`src/rtl/bus_arbiter4.sv`:
```
// bus_arbiter4: round-robin arbiter sharing one bus among four requesters
// (bit 0 = CPU, then DMA, video fetch, debug port).
// Grants are one-hot and registered. sel names the current or last owner.
// A fixed turnaround gap separates consecutive owners.
// Optional hold timeout is compiled in with the macro ARB_TIMEOUT_EN.
// Without that macro, timeout is tied low and an owner may hold forever.
module bus_arbiter4 #(
  parameter int          TURN     = 1,
  parameter logic [7:0]  HOLD_MAX = 8'd255
) (
  input  logic       clk,
  input  logic       rst,
  input  logic [3:0] req,
  output logic [3:0] gnt,
  output logic [1:0] sel,
  output logic       busy,
  output logic       timeout
);

  typedef enum logic [1:0] {
    S_IDLE  = 2'd0,
    S_GRANT = 2'd1,
    S_TURN  = 2'd2
  } state_t;

  // Turnaround counter load value; never used when TURN is 0.
  localparam logic [1:0] TURN_LOAD = (TURN > 0) ? 2'(TURN - 1) : 2'd0;

  state_t     r_state;
  logic [3:0] r_gnt;
  logic [1:0] r_sel;
  logic [1:0] r_ptr;
  logic [1:0] r_turnCnt;
  logic [1:0] w_winner;
  logic       w_anyReq;
  logic       w_holdExpired;

  // Scan ptr+1, ptr+2, ptr+3, ptr and return the first requester found.
  function automatic logic [1:0] pickWinner(input logic [3:0] reqs,
                                            input logic [1:0] ptr);
    logic [1:0] idx;
    logic       found;
    pickWinner = ptr;
    found      = 1'b0;
    for (int k = 1; k <= 4; k++) begin
      idx = ptr + 2'(k);
      if (!found && reqs[idx]) begin
        pickWinner = idx;
        found      = 1'b1;
      end
    end
  endfunction

  assign w_anyReq = |req;
  assign w_winner = pickWinner(req, r_ptr);

`ifdef ARB_TIMEOUT_EN
  logic [7:0] r_hold;
  logic       r_timeout;

  assign w_holdExpired = req[r_sel] && (r_hold == HOLD_MAX);
  assign timeout       = r_timeout;

  // Hold counter and timeout pulse.
  // The counter restarts on every new grant.
  // A release in the same cycle the count reaches HOLD_MAX is a normal
  // release and does not raise timeout.
  always_ff @(posedge clk) begin
    if (rst) begin
      r_hold    <= 8'd0;
      r_timeout <= 1'b0;
    end else begin
      r_timeout <= 1'b0;
      if (r_state == S_IDLE) begin
        r_hold <= 8'd0;
      end else if (r_state == S_GRANT) begin
        if (w_holdExpired) begin
          r_timeout <= 1'b1;
        end else if (req[r_sel]) begin
          r_hold <= r_hold + 8'd1;
        end
      end
    end
  end
`else
  logic w_unusedHoldMax;

  assign w_unusedHoldMax = ^HOLD_MAX;
  assign w_holdExpired   = 1'b0;
  assign timeout         = 1'b0;
`endif

  // Arbitration FSM: pick the winner in IDLE, hold while owned, then turnaround.
  always_ff @(posedge clk) begin
    if (rst) begin
      r_state   <= S_IDLE;
      r_gnt     <= 4'b0000;
      r_sel     <= 2'd0;
      r_ptr     <= 2'd3;
      r_turnCnt <= 2'd0;
    end else begin
      case (r_state)
        S_IDLE: begin
          if (w_anyReq) begin
            r_gnt   <= 4'b0001 << w_winner;
            r_sel   <= w_winner;
            r_ptr   <= w_winner;
            r_state <= S_GRANT;
          end
        end
        S_GRANT: begin
          if (!req[r_sel] || w_holdExpired) begin
            r_gnt <= 4'b0000;
            if (TURN > 0) begin
              r_state   <= S_TURN;
              r_turnCnt <= TURN_LOAD;
            end else begin
              r_state <= S_IDLE;
            end
          end
        end
        S_TURN: begin
          if (r_turnCnt == 2'd0) begin
            r_state <= S_IDLE;
          end else begin
            r_turnCnt <= r_turnCnt - 2'd1;
          end
        end
        default: begin
          r_state <= S_IDLE;
          r_gnt   <= 4'b0000;
        end
      endcase
    end
  end

  assign gnt  = r_gnt;
  assign sel  = r_sel;
  assign busy = (r_state != S_IDLE);

endmodule

```
`config.mk`:
```
export PLATFORM = ihp-sg13g2
export DESIGN_NAME = bus_arbiter4
export DESIGN_NICKNAME = d
export VERILOG_FILES = /design/src/rtl/bus_arbiter4.sv
export SDC_FILE = /design/constraint.sdc
export NUM_CORES = 1
export LEC_CHECK = 0
export BUFFER_PORTS_ARGS = -buffer_cell sg13g2_buf_2
export CAP_MARGIN = 10
export CORE_AREA = 18 18 81 84
export DETAILED_ROUTE_END_ITERATION = 10
export DIE_AREA = 0 0 99 102
export SYNTH_ARGS = -nofsm -noshare
export SYNTH_HDL_FRONTEND = slang
export SYNTH_SLANG_ARGS = --single-unit
```
`constraint.sdc`:
```
create_clock -name clk -period 2.5 [get_ports clk]
set_input_delay 0.125 -clock clk [delete_from_list [all_inputs] [get_ports clk]]
set_output_delay 0.125 -clock clk [all_outputs]
set_load 0.01 [all_outputs]
```
`ihp-sg13g2_excerpts/config.mk`:
```
# Some lines of ihp-sg13g2/config.mk
# A value set with ?= is a default, which the design's own settings replace.
export DONT_USE_CELLS += \
sg13g2_lgcp_1 \
sg13g2_sighold \
sg13g2_slgcp_1 \
sg13g2_dfrbp_2
export IO_PLACER_V ?= Metal2
export IO_PLACER_H ?= Metal3
export CORE_MARGIN ?= 17.5
export PLACE_DENSITY ?= 0.65
export MIN_ROUTING_LAYER    ?= Metal2
export MAX_ROUTING_LAYER    ?= Metal5
```
`ihp-sg13g2_excerpts/tech.lef`:
```
# Some lines of ihp-sg13g2/lef/sg13g2_tech.lef
LAYER Metal1
  TYPE ROUTING ;
  DIRECTION HORIZONTAL ;
  PITCH 0.42 ;
  WIDTH 0.16 ;
END Metal1
LAYER Metal2
  TYPE ROUTING ;
  DIRECTION VERTICAL ;
  PITCH 0.48 ;
  WIDTH 0.20 ;
END Metal2
LAYER Metal3
  TYPE ROUTING ;
  DIRECTION HORIZONTAL ;
  PITCH 0.42 ;
  WIDTH 0.20 ;
END Metal3
LAYER Metal4
  TYPE ROUTING ;
  DIRECTION VERTICAL ;
  PITCH 0.48 ;
  WIDTH 0.20 ;
END Metal4
LAYER Metal5
  TYPE ROUTING ;
  DIRECTION HORIZONTAL ;
  PITCH 0.42 ;
  WIDTH 0.20 ;
END Metal5
# Some lines of ihp-sg13g2/lef/sg13g2_stdcell.lef
SITE CoreSite
  CLASS CORE ;
  SIZE 0.48 BY 3.78 ;
END CoreSite
```
`ihp-sg13g2_excerpts/setRC.tcl`:
```
# Some lines of ihp-sg13g2/setRC.tcl
# Resistance in kohm and capacitance in pF, per um of wire. Final timing uses extracted values instead.
set_layer_rc -layer Metal2 -resistance 2.53519E-03 -capacitance 1.69121E-04
set_layer_rc -layer Metal3 -resistance 1.54329E-03 -capacitance 1.82832E-04
set_layer_rc -layer Metal4 -resistance 6.31424E-04 -capacitance 1.66454E-04
set_layer_rc -layer Metal5 -resistance 6.84051E-04 -capacitance 8.57431E-05
set_wire_rc -signal -resistance 2.07259E-03 -capacitance 1.73072E-04
set_wire_rc -clock -resistance 2.48603E-03 -capacitance 1.44812E-04
```
`ihp-sg13g2_excerpts/cells.lib`:
```
/* Parts of the Liberty data used for synthesis and timing (excerpt, values as in the source). It
   holds, for a selection of cell families, the type with the most instances after synthesis (run
   1). It also covers part of the worst setup path after layout (run 1). Some of that path's arcs
   have their delay table, with only the index points near the path's slews and loads. Of an arc's
   conditions, only those that set its delay on the path are kept. The other tables are samples, cut
   to their first index points. Everything else is left out. */
/* ihp-sg13g2/lib/sg13g2_stdcell_typ_1p20V_25C.lib */
library (sg13g2_stdcell_typ_1p20V_25C) {
  delay_model : table_lookup;
  capacitive_load_unit (1,pf);
  leakage_power_unit : "1pW";
  time_unit : "1ns";
  voltage_unit : "1V";
  nom_temperature : 25;
  nom_voltage : 1.2;
  operating_conditions (sg13g2_stdcell_typ_1p20V_25C) {
    process : 1;
    temperature : 25;
    voltage : 1.2;
  }
  power_lut_template (POWER_7x7ds1) {
    variable_1 : input_transition_time;
    variable_2 : total_output_net_capacitance;
  }
  lu_table_template (TIMING_DELAY_7x7ds1) {
    variable_1 : input_net_transition;
    variable_2 : total_output_net_capacitance;
  }
  power_lut_template (passive_POWER_7x1ds1) {
    variable_1 : input_transition_time;
  }
  cell (sg13g2_a21o_1) {
    area : 12.7008;
    pin (X) {
      direction : "output";
      function : "((A1*A2)+B1)";
      timing () {
        related_pin : "B1";
        timing_sense : positive_unate;
        timing_type : combinational;
        when : "(A1 * !A2)";
        cell_rise (TIMING_DELAY_7x7ds1) {
          index_1 ("0.0186, 0.0966, 0.174, 0.3294");
          index_2 ("0.001, 0.0234");
          values ( \
            "0.0528939, 0.119182", \
            "0.0869486, 0.154797", \
            "0.1082, 0.178382", \
            "0.137853, 0.21279" \
          );
        }
      }
    }
    pin (A1) {
      direction : "input";
      capacitance : 0.00271758;
    }
    pin (A2) {
      direction : "input";
      capacitance : 0.00280734;
    }
    pin (B1) {
      direction : "input";
      capacitance : 0.00263163;
    }
  }
  cell (sg13g2_buf_1) {
    area : 7.2576;
    pin (X) {
      direction : "output";
      function : "A";
      timing () {
        related_pin : "A";
        timing_sense : positive_unate;
        timing_type : combinational;
        cell_rise (TIMING_DELAY_7x7ds1) {
          index_1 ("0.0186, 0.0966, 0.174");
          index_2 ("0.0234, 0.039");
          values ( \
            "0.115315, 0.158891", \
            "0.149228, 0.192875", \
            "0.170779, 0.214343" \
          );
        }
      }
    }
    pin (A) {
      direction : "input";
      capacitance : 0.00226339;
    }
  }
  cell (sg13g2_dfrbpq_1) {
    area : 48.9888;
    cell_leakage_power : 510.516;
    pin (Q) {
      direction : "output";
      function : "IQ";
      timing () {
        related_pin : "CLK";
        timing_sense : non_unate;
        timing_type : rising_edge;
        cell_rise (TIMING_DELAY_7x7ds1) {
          index_1 ("0.0186, 0.0966");
          index_2 ("0.001, 0.0234, 0.039");
          values ( \
            "0.156312, 0.221556, 0.264872", \
            "0.193883, 0.259702, 0.303134" \
          );
        }
      }
    }
    pin (CLK) {
      direction : "input";
      capacitance : 0.00276968;
      internal_power () {
        rise_power (passive_POWER_7x1ds1) {
          index_1 ("0.0186, 0.0966");
          values ( \
            "0.0110468, 0.0106605" \
          );
        }
      }
    }
    pin (D) {
      direction : "input";
      capacitance : 0.00141962;
    }
    pin (RESET_B) {
      direction : "input";
      capacitance : 0.00508666;
    }
    ff (IQ,IQN) {
      clear : "RESET_B'";
      clocked_on : "CLK";
      next_state : "D";
    }
  }
  cell (sg13g2_inv_1) {
    area : 5.4432;
    cell_leakage_power : 63.0032;
    pin (Y) {
      direction : "output";
      function : "!(A)";
    }
    pin (A) {
      direction : "input";
      capacitance : 0.00286745;
    }
  }
  cell (sg13g2_nand2b_1) {
    area : 9.072;
    cell_leakage_power : 128.618;
    pin (Y) {
      direction : "output";
      function : "!(!A_N*B)";
    }
    pin (A_N) {
      direction : "input";
      capacitance : 0.00224218;
    }
    pin (B) {
      direction : "input";
      capacitance : 0.00302537;
    }
  }
  cell (sg13g2_nand3_1) {
    area : 9.072;
    pin (Y) {
      direction : "output";
      function : "!(A*B*C)";
      timing () {
        related_pin : "B";
        timing_sense : negative_unate;
        timing_type : combinational;
        cell_fall (TIMING_DELAY_7x7ds1) {
          index_1 ("0.0186, 0.0966");
          index_2 ("0.001, 0.0234");
          values ( \
            "0.0533148, 0.188643", \
            "0.0793009, 0.223065" \
          );
        }
      }
    }
    pin (A) {
      direction : "input";
      capacitance : 0.00287977;
    }
    pin (B) {
      direction : "input";
      capacitance : 0.00300949;
    }
    pin (C) {
      direction : "input";
      capacitance : 0.00297917;
    }
  }
  cell (sg13g2_nor3_1) {
    area : 9.072;
    cell_leakage_power : 95.0841;
    pin (Y) {
      direction : "output";
      function : "!(A+B+C)";
      internal_power () {
        related_pin : "C";
        rise_power (POWER_7x7ds1) {
          index_1 ("0.0186, 0.0966, 0.174");
          index_2 ("0.001, 0.0234");
          values ( \
            "0.00333837, 0.00370559", \
            "0.00318666, 0.00346449", \
            "0.00331901, 0.00340182" \
          );
        }
      }
    }
    pin (A) {
      direction : "input";
      capacitance : 0.00301098;
    }
    pin (B) {
      direction : "input";
      capacitance : 0.00302226;
    }
    pin (C) {
      direction : "input";
      capacitance : 0.00289876;
    }
  }
  cell (sg13g2_nor4_1) {
    area : 10.8864;
    pin (Y) {
      direction : "output";
      function : "!(A+B+C+D)";
      timing () {
        related_pin : "C";
        timing_sense : negative_unate;
        timing_type : combinational;
        cell_rise (TIMING_DELAY_7x7ds1) {
          index_1 ("0.0186, 0.0966");
          index_2 ("0.001, 0.0234");
          values ( \
            "0.0976314, 0.364548", \
            "0.121566, 0.390387" \
          );
        }
      }
    }
    pin (A) {
      direction : "input";
      capacitance : 0.00298675;
    }
    pin (B) {
      direction : "input";
      capacitance : 0.003003;
    }
    pin (C) {
      direction : "input";
      capacitance : 0.00297233;
    }
    pin (D) {
      direction : "input";
      capacitance : 0.00283259;
    }
  }
}
```
-- Word-level counts from Yosys, hierarchy flattened
Index checks and enable logic that the tools add are counted.
- reductions and logical operators: 15
- mux-type cells: 27
- magnitude comparators: 5
- bitwise operators: 1
- shifts and indexed selects: 1
- equal/unequal tests: 6
- add/subtract/negate cells: 4
- operator list (operator ; number):
    2-bit two-way mux ; 9
    2-bit by 3-bit less-than comparator with 1-bit output, second input constant ; 5
    4-bit case mux with 3 select lines ; 1
    1-bit binary-select mux with 2-bit select ; 5
    3-bit AND reduction ; 3
    1-bit two-way mux ; 8
    4-bit two-way mux ; 2
    2-bit != test, second input constant ; 4
    2-bit case mux with 3 select lines ; 1
    2-bit adder, second input constant ; 2
    2-bit zero test ; 2
    2-bit case mux with 2 select lines ; 1
    2-bit nonzero test ; 2
    4-bit OR reduction ; 1
    1-bit by 2-bit left shift with 4-bit output, first input constant ; 1
    1-bit logical AND ; 3
    1-bit zero test ; 3
    2-bit by 1-bit adder with 2-bit output, second input constant ; 1
    2-bit by 1-bit == test with 1-bit output, second input constant ; 1
    2-bit == test, second input constant ; 1
    2-bit AND reduction ; 1
    2-bit by 1-bit subtractor with 2-bit output, second input constant ; 1
    1-bit inverter ; 1
- word-level logic and storage cells: 64
- output and inout bits: 8
- register bits after elaboration: 12
- bits of input ports: 6

-- Logic depth before layout (Yosys ltp)
Gate-level depths: netlist (run 1).
- depth after elaboration: 16
- gate-level depth with buffers: 5

-- Least setup slack after synthesis (run 1)
OpenSTA, ideal clock, no wires.
- path type: register to register
- from: reg r_ptr[1]
- to: reg r_gnt[0] (netlist: gnt[0])
- data arrival time: 0.783 ns
- cell stages (with the launch flop): 6
- period minus slack after synthesis: 0.900 ns
- slack: 1.600 ns
- required time: 2.383 ns
- setup time: 0.117 ns
- path through: dfrbpq_1 nand2b_1 a21oi_1 or3_1 nor4_1 a21o_1
- longest elaborated chain between the ends: 16
- elaborated cells between the ends (all ways): 27
- RTL lines (what ; RTL line ; text):
    start, declared ; 32 ; logic [1:0] r_ptr;
    start signal, assigned ; 107 ; r_ptr <= w_winner;
    2-bit by 1-bit adder with 2-bit output ; 46 ; idx = ptr + 2'(k);
    1-bit binary-select mux with 2-bit select ; 47 ; if (!found && reqs[idx]) begin
    1-bit two-way mux (implied by the code) ; 47 ;
    1-bit two-way mux ; 47 ;
    1-bit zero test ; 47 ;
    1-bit logical AND ; 47 ;
    1-bit two-way mux ; 47 ;
    1-bit zero test ; 47 ;
    1-bit logical AND ; 47 ;
    1-bit two-way mux ; 47 ;
    1-bit zero test ; 47 ;
    1-bit logical AND ; 47 ;
    2-bit two-way mux (*) ; 47 ;
    1-bit by 2-bit left shift with 4-bit output (*) ; 105 ; r_gnt <= 4'b0001 << w_winner;
    4-bit two-way mux (*) ; 104 ; if (w_anyReq) begin
    4-bit case mux with 3 select lines (*) ; 102 ; case (r_state)
    end signal, assigned ; 105 ;
    end, declared ; 30 ; logic [3:0] r_gnt;
Every way passes the cells marked *; elsewhere a longest branch is shown, timed or not. The select of a mux whose other input is x is not followed.
A chain may end at the register's enable or synchronous reset.

-- Worst setup path in the final report (run 1)
- from: reg r_ptr[1]
- to: reg r_gnt[1] (netlist: gnt[1])
The elaborated chain is that of the path after synthesis.

-- Cells and area after synthesis (run 1), for the excerpt's cell types
- instances and area (library cell ; number ; total area (µm²)):
    dfrbpq_1 ; 12 ; 587.9
    nor3_1 ; 7 ; 63.5
    nand2b_1 ; 6 ; 54.4
    inv_1 ; 6 ; 32.7
    a21o_1 ; 5 ; 63.5
    nor4_1 ; 5 ; 54.4
    nand3_1 ; 1 ; 9.1
    buf_1 ; 1 ; 7.3
    other types (19) ; 41 ; 404.6
    all cells ; 84 ; 1277.3

-- Slew, load and delay along the final worst setup path (run 1)
With extracted wires. A load is pins plus wire; the timer also models wire resistance, so a delay can differ from the table's value at that load.
- path type: register to register
- clock arrival at the launching flip-flop: 0.1650 ns
- arcs (library cell ; arc ; transitions ; input wire delay (ns) ; input transition (ns) ; fanout ; output load (pF) ; cell delay (ns) ; arrival at the output (ns)):
    dfrbpq_1 ; CLK -> Q ; rise -> rise ; 0.0000 ; 0.0654 ; 3 ; 0.0100 ; 0.2052 ; 0.3702
    buf_1 ; A -> X ; rise -> rise ; 0.0000 ; 0.0501 ; 7 ; 0.0273 ; 0.1398 ; 0.5101
    a21o_1 ; A1 -> X ; rise -> rise ; 0.0001 ; 0.1172 ; 1 ; 0.0052 ; 0.1366 ; 0.6469
    nand3_1 ; B -> Y ; rise -> fall ; 0.0000 ; 0.0376 ; 2 ; 0.0074 ; 0.0987 ; 0.7456
    nor2b_1 ; B_N -> Y ; fall -> fall ; 0.0000 ; 0.0849 ; 3 ; 0.0122 ; 0.1149 ; 0.8606
    nor4_1 ; C -> Y ; fall -> rise ; 0.0001 ; 0.0662 ; 1 ; 0.0048 ; 0.1571 ; 1.0177
    a21o_1 ; B1 -> X ; rise -> rise ; 0.0000 ; 0.1481 ; 1 ; 0.0036 ; 0.1090 ; 1.1268
- data arrival time: 1.1268 ns
- required time: 2.5547 ns
- slack: 1.4280 ns

==> run_results.csv, run 1 <==
group,metric,value,unit
power_and_ir_drop,power,447,uW
global_routing,grt_max_degree,9,
critical_path,end_kind,"register",
sta,skew,1.06,ps
floorplanning,ios,14,
sta,worstMarginPinSlew,182,ps
place,post-place-cells,108,
global_routing,track_usage,3.41,%
sta,slew_headroom,92.7,%
routing,drtPass1Iterations,4,
routing,drt_iter0_markers,79,
critical_path,slowest_delay,210,ps
clock_network,clk_pin_slew_worst_paths,70,ps
sta,hold_viol,0,
clock_network,cts_buffers,3,
logic_synthesis,syn_area_per_cell,15.2,sq um
critical_path,worstPathMaxFanout,7,
logic_synthesis,synth_ff_type,"dfrbpq_1",
floorplanning,rows,17,
routing,drc,0,
critical_path,crit_chain,"buf_1, a21o_1, nand3_1, nor2b_1, nor4_1, a21o_1",
logic_synthesis,synth_cell_types,27,
finish,antenna_cells,0,
clock_network,ctsHoldBuffers,0,
hold_path,hold_depth,2,
critical_path,crit_buf_inv,1,
logic_synthesis,synth_top_area_share,46.0,%
sta,period_needed,1070,ps
clock_network,cts_tree,"done",
sta,setup_viol,0,
sta,drv_fanout,0,
critical_path,reg2reg_slack,1430,ps
place,gp_congestion,0.470,
critical_path,timing.rr.end,"gnt[1]",
logic_synthesis,synth_cells,84,
finish,synthToLayoutAreaGrowth,17.3,%
logic_synthesis,synth.yosys.seq_area_share,46.0,%
floorplanning,die_w,99,microns
critical_path,cp_top_family,"simple AND/OR/NAND/NOR gates",
clock_network,cts-root-buf,"buf_2",
critical_path,rr_worst_depth,6,
critical_path,crit_required,2550,ps
routing,num_vias,634,
critical_path,path_class,"reg -> reg",
critical_path,cp_slowest_cell,"dfrbpq_1",
critical_path,reg2reg_from,"r_ptr[1]",
sta,slew_violations,0,
power_and_ir_drop,ir_drop,0.921,mV
finish,fin_nets,119,
critical_path,worstSetupStartpointType,"register",
logic_synthesis,yosys_warnings,1,
hold_path,hold_class,"in -> reg",
place,hpwl,1800,microns
hold_path,hp-start,"rst",
floorplanning,die_y,102,microns
global_routing,antenna_found_initial,0,
floorplanning,dieArea,10100,sq um
routing,viasPerCell,5.71,
sta,grt_setup_unrepaired,"false",
logic_synthesis,yosys-top-cells-count,"dfrbpq_1, nor2_1, nor3_1",
routing,routed_wl,2170,microns
clock_network,post-cts-setup-buffers,0,
logic_synthesis,synth.area.top_cells,"dfrbpq_1, a21o_1, nor3_1, nor4_1, nand2b_1",
floorplanning,taps,0,
global_routing,grt_pass1_wl,3780,microns
clock_network,cts-resized-gates,0,
power_and_ir_drop,power.leakage,159,nW
clock_network,htreeDepth,1,
sta,holdWs,119,ps
clock_network,cts.sinks,12,
logic_synthesis,syn_area,1280,sq um
floorplanning,coreArea,4010,sq um
finish,post-route-util,37.4,%
run_status,outcome,"finished clean",
logic_synthesis,yosysTopAreaCell,"dfrbpq_1",
global_routing,grt_pass1_vias,617,
clock_network,clk_path_buf_depth,2,
critical_path,crit_top_cell,"a21o_1",
floorplanning,initial_core_util,31.9,%
job,maxCapViolCount,0,
sta,clock.fmax,933,MHz
finish,drive_gt1_share,17.1,%
clock_network,insertion_delay,170,ps
logic_synthesis,ys_seq_elements,12,
logic_synthesis,yosysMostFrequentCell,"dfrbpq_1",
sta,period_share,42.9,%
global_routing,grt_overflow,0,
routing,wl_per_cell,19.6,microns
finish,fill_cells,275,
hold_path,min_to,"sel[0]",
finish,instances_no_fill,111,
critical_path,arrival,1130,ps
power_and_ir_drop,pwr_density_cell,299,nW/um^2
place,portBuffers,12,
routing,ant_nets,0,
sta,final.setup.tns,0,ps
area by class of cell:
cell class	count	area, sq um	area share (%)
multi-input combinational	62	626	41.8
sequential	12	588	39.2
timing repair buffer	15	131	8.72
tie	13	94.3	6.30
inverter	6	32.7	2.18
clock buffer	3	27.2	1.82
through the flow:
stage | cell area [sq um] | setup WS [ps]
floorplan | 1360 | 1600
global placement | 1470 | 1480
detailed placement | 1470 | 1460
CTS | 1500 | 1440
global route | 1500 | 1310
finish | 1500 | 1430
cell usage in the layout, fill, tap and decap left out, types with 4 or more instances in the layout:
cell	n
nand2b_1	6
a21oi_1	4
tiehi	12
a21o_1	5
nor2_1	7
o21ai_1	5
dfrbpq_1	12
nor3_1	7
nor4_1	5
nand2_1	6
inv_1	6
buf_2	15
kinds of logic (layout without fill, tap and decap cells):
family | Yosys count | in the layout | synth area share [%]
flip-flops | 12 | 12 | 46.0
multiplexers | 3 | 3 | 4.40
AND/OR/NAND/NOR | 43 | 43 | 31.0
AO/OA/AOI/OAI | 16 | 16 | 13.6
other | 2 | 13 | 1.14
buffers and inverters | 8 | 24 | 3.84
per-layer routing:
layer	share of wire [%]	wire [microns]	global-route usage (%)
Metal2	57	1250	9.07
Metal3	39	850	4.98
Metal5	0	0	0
Metal4	3.4	74	0
worst max-delay path by stage:
stage / start / to / cells past startpoint
finish: r_ptr[1] / gnt[1] / 6
detailed placement: r_ptr[1] / gnt[0] / 6
global route: r_ptr[1] / gnt[1] / 6
floorplan: r_ptr[1] / gnt[0] / 5
CTS: r_ptr[1] / gnt[0] / 6
global placement: r_ptr[1] / gnt[0] / 6
sequential cells by signal (all words and copies together), names as in the netlist:
register	count
gnt	4
r_ptr	2
r_state	2
r_turnCnt	2
sel	2
where the power goes:
part	internal (mW)	total (mW)	switching, mW
Sequential	0.282	0.293	0.0111
Clock	0.0240	0.0622	0.0380
Combinational	0.0424	0.0919	0.0495
Power figures use the tool's default switching activity.
==> inputs of run 2 (changes only) <==
Clock period 2.5 ns to 0.9 ns, I/O delays scaled along.
==> run_results.csv, run 2 (synthesis results as in run 1) <==
group,metric,value,unit
run_status,outcome,"complete, but fails checks",
run_status,violations,"setup timing",
sta,finalWorstSetupSlack,-59.8,ps
routing,dr_wl_metal4,33,microns
floorplanning,dieArea,10100,sq um
sta,period_share,107,%
hold_path,hold_class,"in -> reg",
floorplanning,initial_core_util,31.9,%
routing,ant_nets,0,
routing,drt_iter0_markers,22,
floorplanning,die_y,102,microns
sta,skew,7.14,ps
critical_path,crit_chain,"or2_1, nand2b_2, buf_4, nor4_2, a21o_1",
global_routing,track_usage,3.69,%
sta,setup_viol,8,
global_routing,grt_max_degree,9,
clock_network,cts_tree,"done",
routing,routed_wl,2580,microns
place,post-place-cells,116,
finish,layout_common_cells,"buf_2, buf_1, tiehi, dfrbpq_1, nand2b_1",
floorplanning,ios,14,
critical_path,path_class,"reg -> reg",
place,dp_slack,-70.3,ps
sta,worstMarginPinSlew,181,ps
sta,drv_fanout,0,
global_routing,busiest_layer,"Metal2",
routing,num_vias,682,
critical_path,crit_required,950,ps
finish,synthToLayoutAreaGrowth,37.1,%
finish,post-route-cell-area,1750,sq um
power_and_ir_drop,power,1.37,mW
floorplanning,rows,17,
finish,largest_register_ffs,4,
routing,drtPass1Iterations,4,
routing,wl_metal3,988,microns
global_routing,grt_pass1_vias,682,
place,gp_congestion,0.471,
finish,fill_cells,250,
clock_network,ctsHoldBuffers,0,
routing,drc,0,
critical_path,cp_slowest_cell,"dfrbpq_2",
sta,slew_headroom,92.8,%
place,placed_cell_area,1530,sq um
global_routing,antenna_found_initial,0,
finish,drive_gt1_share,34.4,%
clock_network,cts_buffers,3,
finish,antenna_cells,0,
place,portBuffers,12,
clock_network,clk_path_buf_depth,2,
routing,wl_per_cell,20.2,microns
sta,final.setup.tns,-242,ps
clock_network,cts-root-buf,"buf_2",
job,maxCapViolCount,0,
critical_path,reg2reg_from,"r_state[1]",
critical_path,worstPathMaxFanout,5,
global_routing,grt_use_metal4,0,%
finish,fin_nets,136,
routing,metal2_length,1560,microns
finish,post-route-util,43.7,%
power_and_ir_drop,ir_drop,6.18,mV
sta,period_needed,960,ps
critical_path,worstSetupStartpointType,"register",
floorplanning,die_w,99,microns
critical_path,crit_path_start,"r_state[1]",
routing,viasPerCell,5.33,
clock_network,cts.sinks,12,
clock_network,htreeDepth,1,
critical_path,slowest_delay,220,ps
global_routing,grt_overflow,0,
clock_network,clk_pin_slew_worst_paths,70,ps
sta,hold_viol,0,
global_routing,gr-usage-metal2,9.87,%
sta,holdWs,44.8,ps
hold_path,hp-start,"rst",
critical_path,end_kind,"register",
global_routing,grt_pass1_wl,4080,microns
power_and_ir_drop,power.leakage,149,nW
sta,clock.fmax,1040,MHz
global_routing,use_metal3,5.35,%
sta,grt_setup_unrepaired,"true",
finish,instances_no_fill,128,
critical_path,arrival,1010,ps
power_and_ir_drop,pwr_density_cell,785,nW/um^2
place,hpwl,1880,microns
sta,slew_violations,0,
floorplanning,coreArea,4010,sq um
floorplanning,taps,0,
clock_network,insertion_delay,170,ps
[run 2: cell types whose count changed in the layout (fill, tap and decap cells not counted), moves of 4 or more]
| cell | delta |
|---|---|
| buf_1 | +14 |
| dfrbpq_1 | -5 |
| dfrbpq_2 | +5 |
| nor3_1 | -4 |
| nor3_2 | +4 |
| nor4_1 | -4 |
| nor4_2 | +4 |
[run 2: layout make-up]
type	count	area, sq um	share of cell area (%)
Tie cell	13	94.3	5.39
Inverter	6	34.5	1.97
Timing Repair Buffer	32	265	15.1
Multi-Input combinational cell	62	733	41.9
Clock buffer	3	27.2	1.55
Sequential cell	12	597	34.1
[run 2: where the power goes]
group / total, mW / internal (mW) / switching [mW]
sequential: 0.824 / 0.791 / 0.0333
clock: 0.176 / 0.0669 / 0.109
combinational: 0.374 / 0.179 / 0.195
[run 2: worst paths after layout]
kind / to / slack, ps / cells past startpoint
hold / removal: r_turnCnt[1] / 40 / 2
hold reg to reg: r_state[0] / 290 / 1
setup reg to reg: gnt[0] / -60 / 5
setup / recovery: gnt[0] / -60 / 5
[run 2: worst max-delay path: cells and delay by family (launching register included)]
kind / cells / cell delay (ps)
AND/OR/NAND/NOR: 3 / 410
flip-flops: 1 / 220
buffers and inverters: 1 / 110
AO/OA/AOI/OAI: 1 / 100
[run 2: routing by layer]
metal,vias to the layer above,share of wire (%)
Metal5,-,0
Metal3,8,38
Metal4,0,1.3
Metal1,374,-
Metal2,300,60
[run 2: timing repair]
| action | in CTS | in global routing |
|---|---|---|
| setup buffers | 1 | 9 |
| pin swaps | 3 | 14 |
| endpoints found under the setup margin | 9 | 11 |
| resized for setup | 7 | 17 |
==> inputs of run 3 (changes only) <==
Clock period 0.9 ns to 1.1 ns, I/O delays scaled along.
==> run_results.csv, run 3 (synthesis results as in run 1) <==
group,metric,value,unit
run_status,outcome,"finished clean",
global_routing,track_usage,3.42,%
power_and_ir_drop,power.leakage,158,nW
sta,period_share,89.6,%
routing,wl_per_cell,20.4,microns
clock_network,htreeDepth,1,
floorplanning,dieArea,10100,sq um
place,hpwl,1840,microns
critical_path,worstSetupStartpointType,"register",
power_and_ir_drop,ir_drop,3.34,mV
clock_network,clk_pin_slew_worst_paths,70,ps
routing,viasPerCell,5.69,
sta,skew,2.97,ps
global_routing,grt_max_degree,9,
critical_path,worstPathMaxFanout,8,
floorplanning,rows,17,
clock_network,post-cts-setup-buffers,0,
global_routing,antenna_found_initial,0,
critical_path,path_class,"reg -> reg",
job,maxCapViolCount,0,
sta,clock.fmax,1010,MHz
finish,drive_gt1_share,18.0,%
critical_path,arrival,1040,ps
floorplanning,ios,14,
critical_path,crit_required,1150,ps
finish,layout_commonest_cell,"buf_2",
routing,drt_iter0_markers,57,
place,gp_congestion,0.470,
place,portBuffers,12,
floorplanning,die_y,102,microns
finish,synthToLayoutAreaGrowth,17.5,%
routing,num_vias,632,
floorplanning,initial_core_util,31.9,%
hold_path,hold_class,"in -> reg",
clock_network,insertion_delay,160,ps
sta,grt_setup_unrepaired,"false",
power_and_ir_drop,pwr_density_cell,678,nW/um^2
routing,ant_nets,0,
global_routing,grt_pass1_wl,3760,microns
finish,layout_common_cells,"buf_2, tiehi, dfrbpq_1, nor3_1, nor2_1",
sta,setup_viol,0,
clock_network,cts.sinks,12,
finish,largest_register_ffs,4,
routing,drtPass1Iterations,4,
routing,drc,0,
global_routing,grt_overflow,0,
floorplanning,coreArea,4010,sq um
global_routing,grt_pass1_vias,644,
clock_network,cts-root-buf,"buf_2",
sta,slew_headroom,93.1,%
clock_network,clk_path_buf_depth,2,
sta,final.setup.tns,0,ps
clock_network,cts_tree,"done",
sta,period_needed,986,ps
finish,fin_nets,119,
clock_network,cts_buffers,3,
finish,antenna_cells,0,
sta,hold_viol,0,
floorplanning,die_w,99,microns
sta,worstMarginPinSlew,174,ps
floorplanning,taps,0,
sta,slew_violations,0,
sta,holdWs,125,ps
sta,drv_fanout,0,
routing,routed_wl,2270,microns
critical_path,end_kind,"register",
==> run 3: changes by cell type in the layout (fill, tap and decap cells not counted), moves of 3 or more <==
cell      delta
a21oi_2      -3
nor3_1       +4
dfrbpq_2     -4
nor4_2       -4
nor3_2       -4
buf_1       -14
nor4_1       +4
dfrbpq_1     +4
a21oi_1      +3
==> run 3: layer usage <==
metal	vias up	GRT usage, %	wire, microns
Metal3	19	5.28	947
Metal1	339	-	-
Metal4	0	0	96
Metal5	-	0	0
Metal2	274	8.74	1220
==> run 3: cell type report <==
cell class	count	area, sq um
Timing Repair Buffer	15	131
Fill cell	276	2510
Inverter	6	32.7
Multi-Input combinational cell	62	626
Clock buffer	3	27.2
Sequential cell	12	590
Tie cell	13	94.3
==> run 3: timing repair <==
item,in CTS,in global routing
hold buffers,0,0
resized for setup,0,1
setup endpoints to repair,0,2
endpoints found under the hold margin,0,0
==> run 3: worst paths after layout <==
| check | from | endpoint | slack (ps) | cells after the start |
|---|---|---|---|---|
| setup reg to reg | r_ptr[1] | gnt[2] | 110 | 6 |
| hold / removal | rst | gnt[0] | 120 | 3 |
| hold reg to reg | gnt[1] | gnt[1] | 320 | 1 |
| setup / recovery | r_ptr[1] | gnt[2] | 110 | 6 |
==> run 3: stage by stage <==
stage / setup WS, ps / utilization (%) / power (mW) / area [sq um] / cells
detailed placement: 117 / 36.7 / 0.889 / 1470 / 108
floorplan: 200 / - / 0.817 / 1360 / 95
global placement: 163 / 36.7 / 0.883 / 1470 / 108
global route: 26.6 / 37.4 / 1.07 / 1500 / 111
CTS: 92.2 / 37.4 / 1.03 / 1500 / 111
finish: 114 / 37.4 / 1.02 / 1500 / 111
==> run 3: critical path: stages (launching register included) <==
cell and delay [ps]:
dfrbpq_2 230, buf_1 80, nand2_1 30, a21oi_1 70, or3_1 180, nor4_1 170, a21o_1 110
==> run 3: report_power, final <==
group	internal, mW	switching [mW]
combinational	0.0963	0.111
sequential	0.643	0.0298
clock	0.0546	0.0827
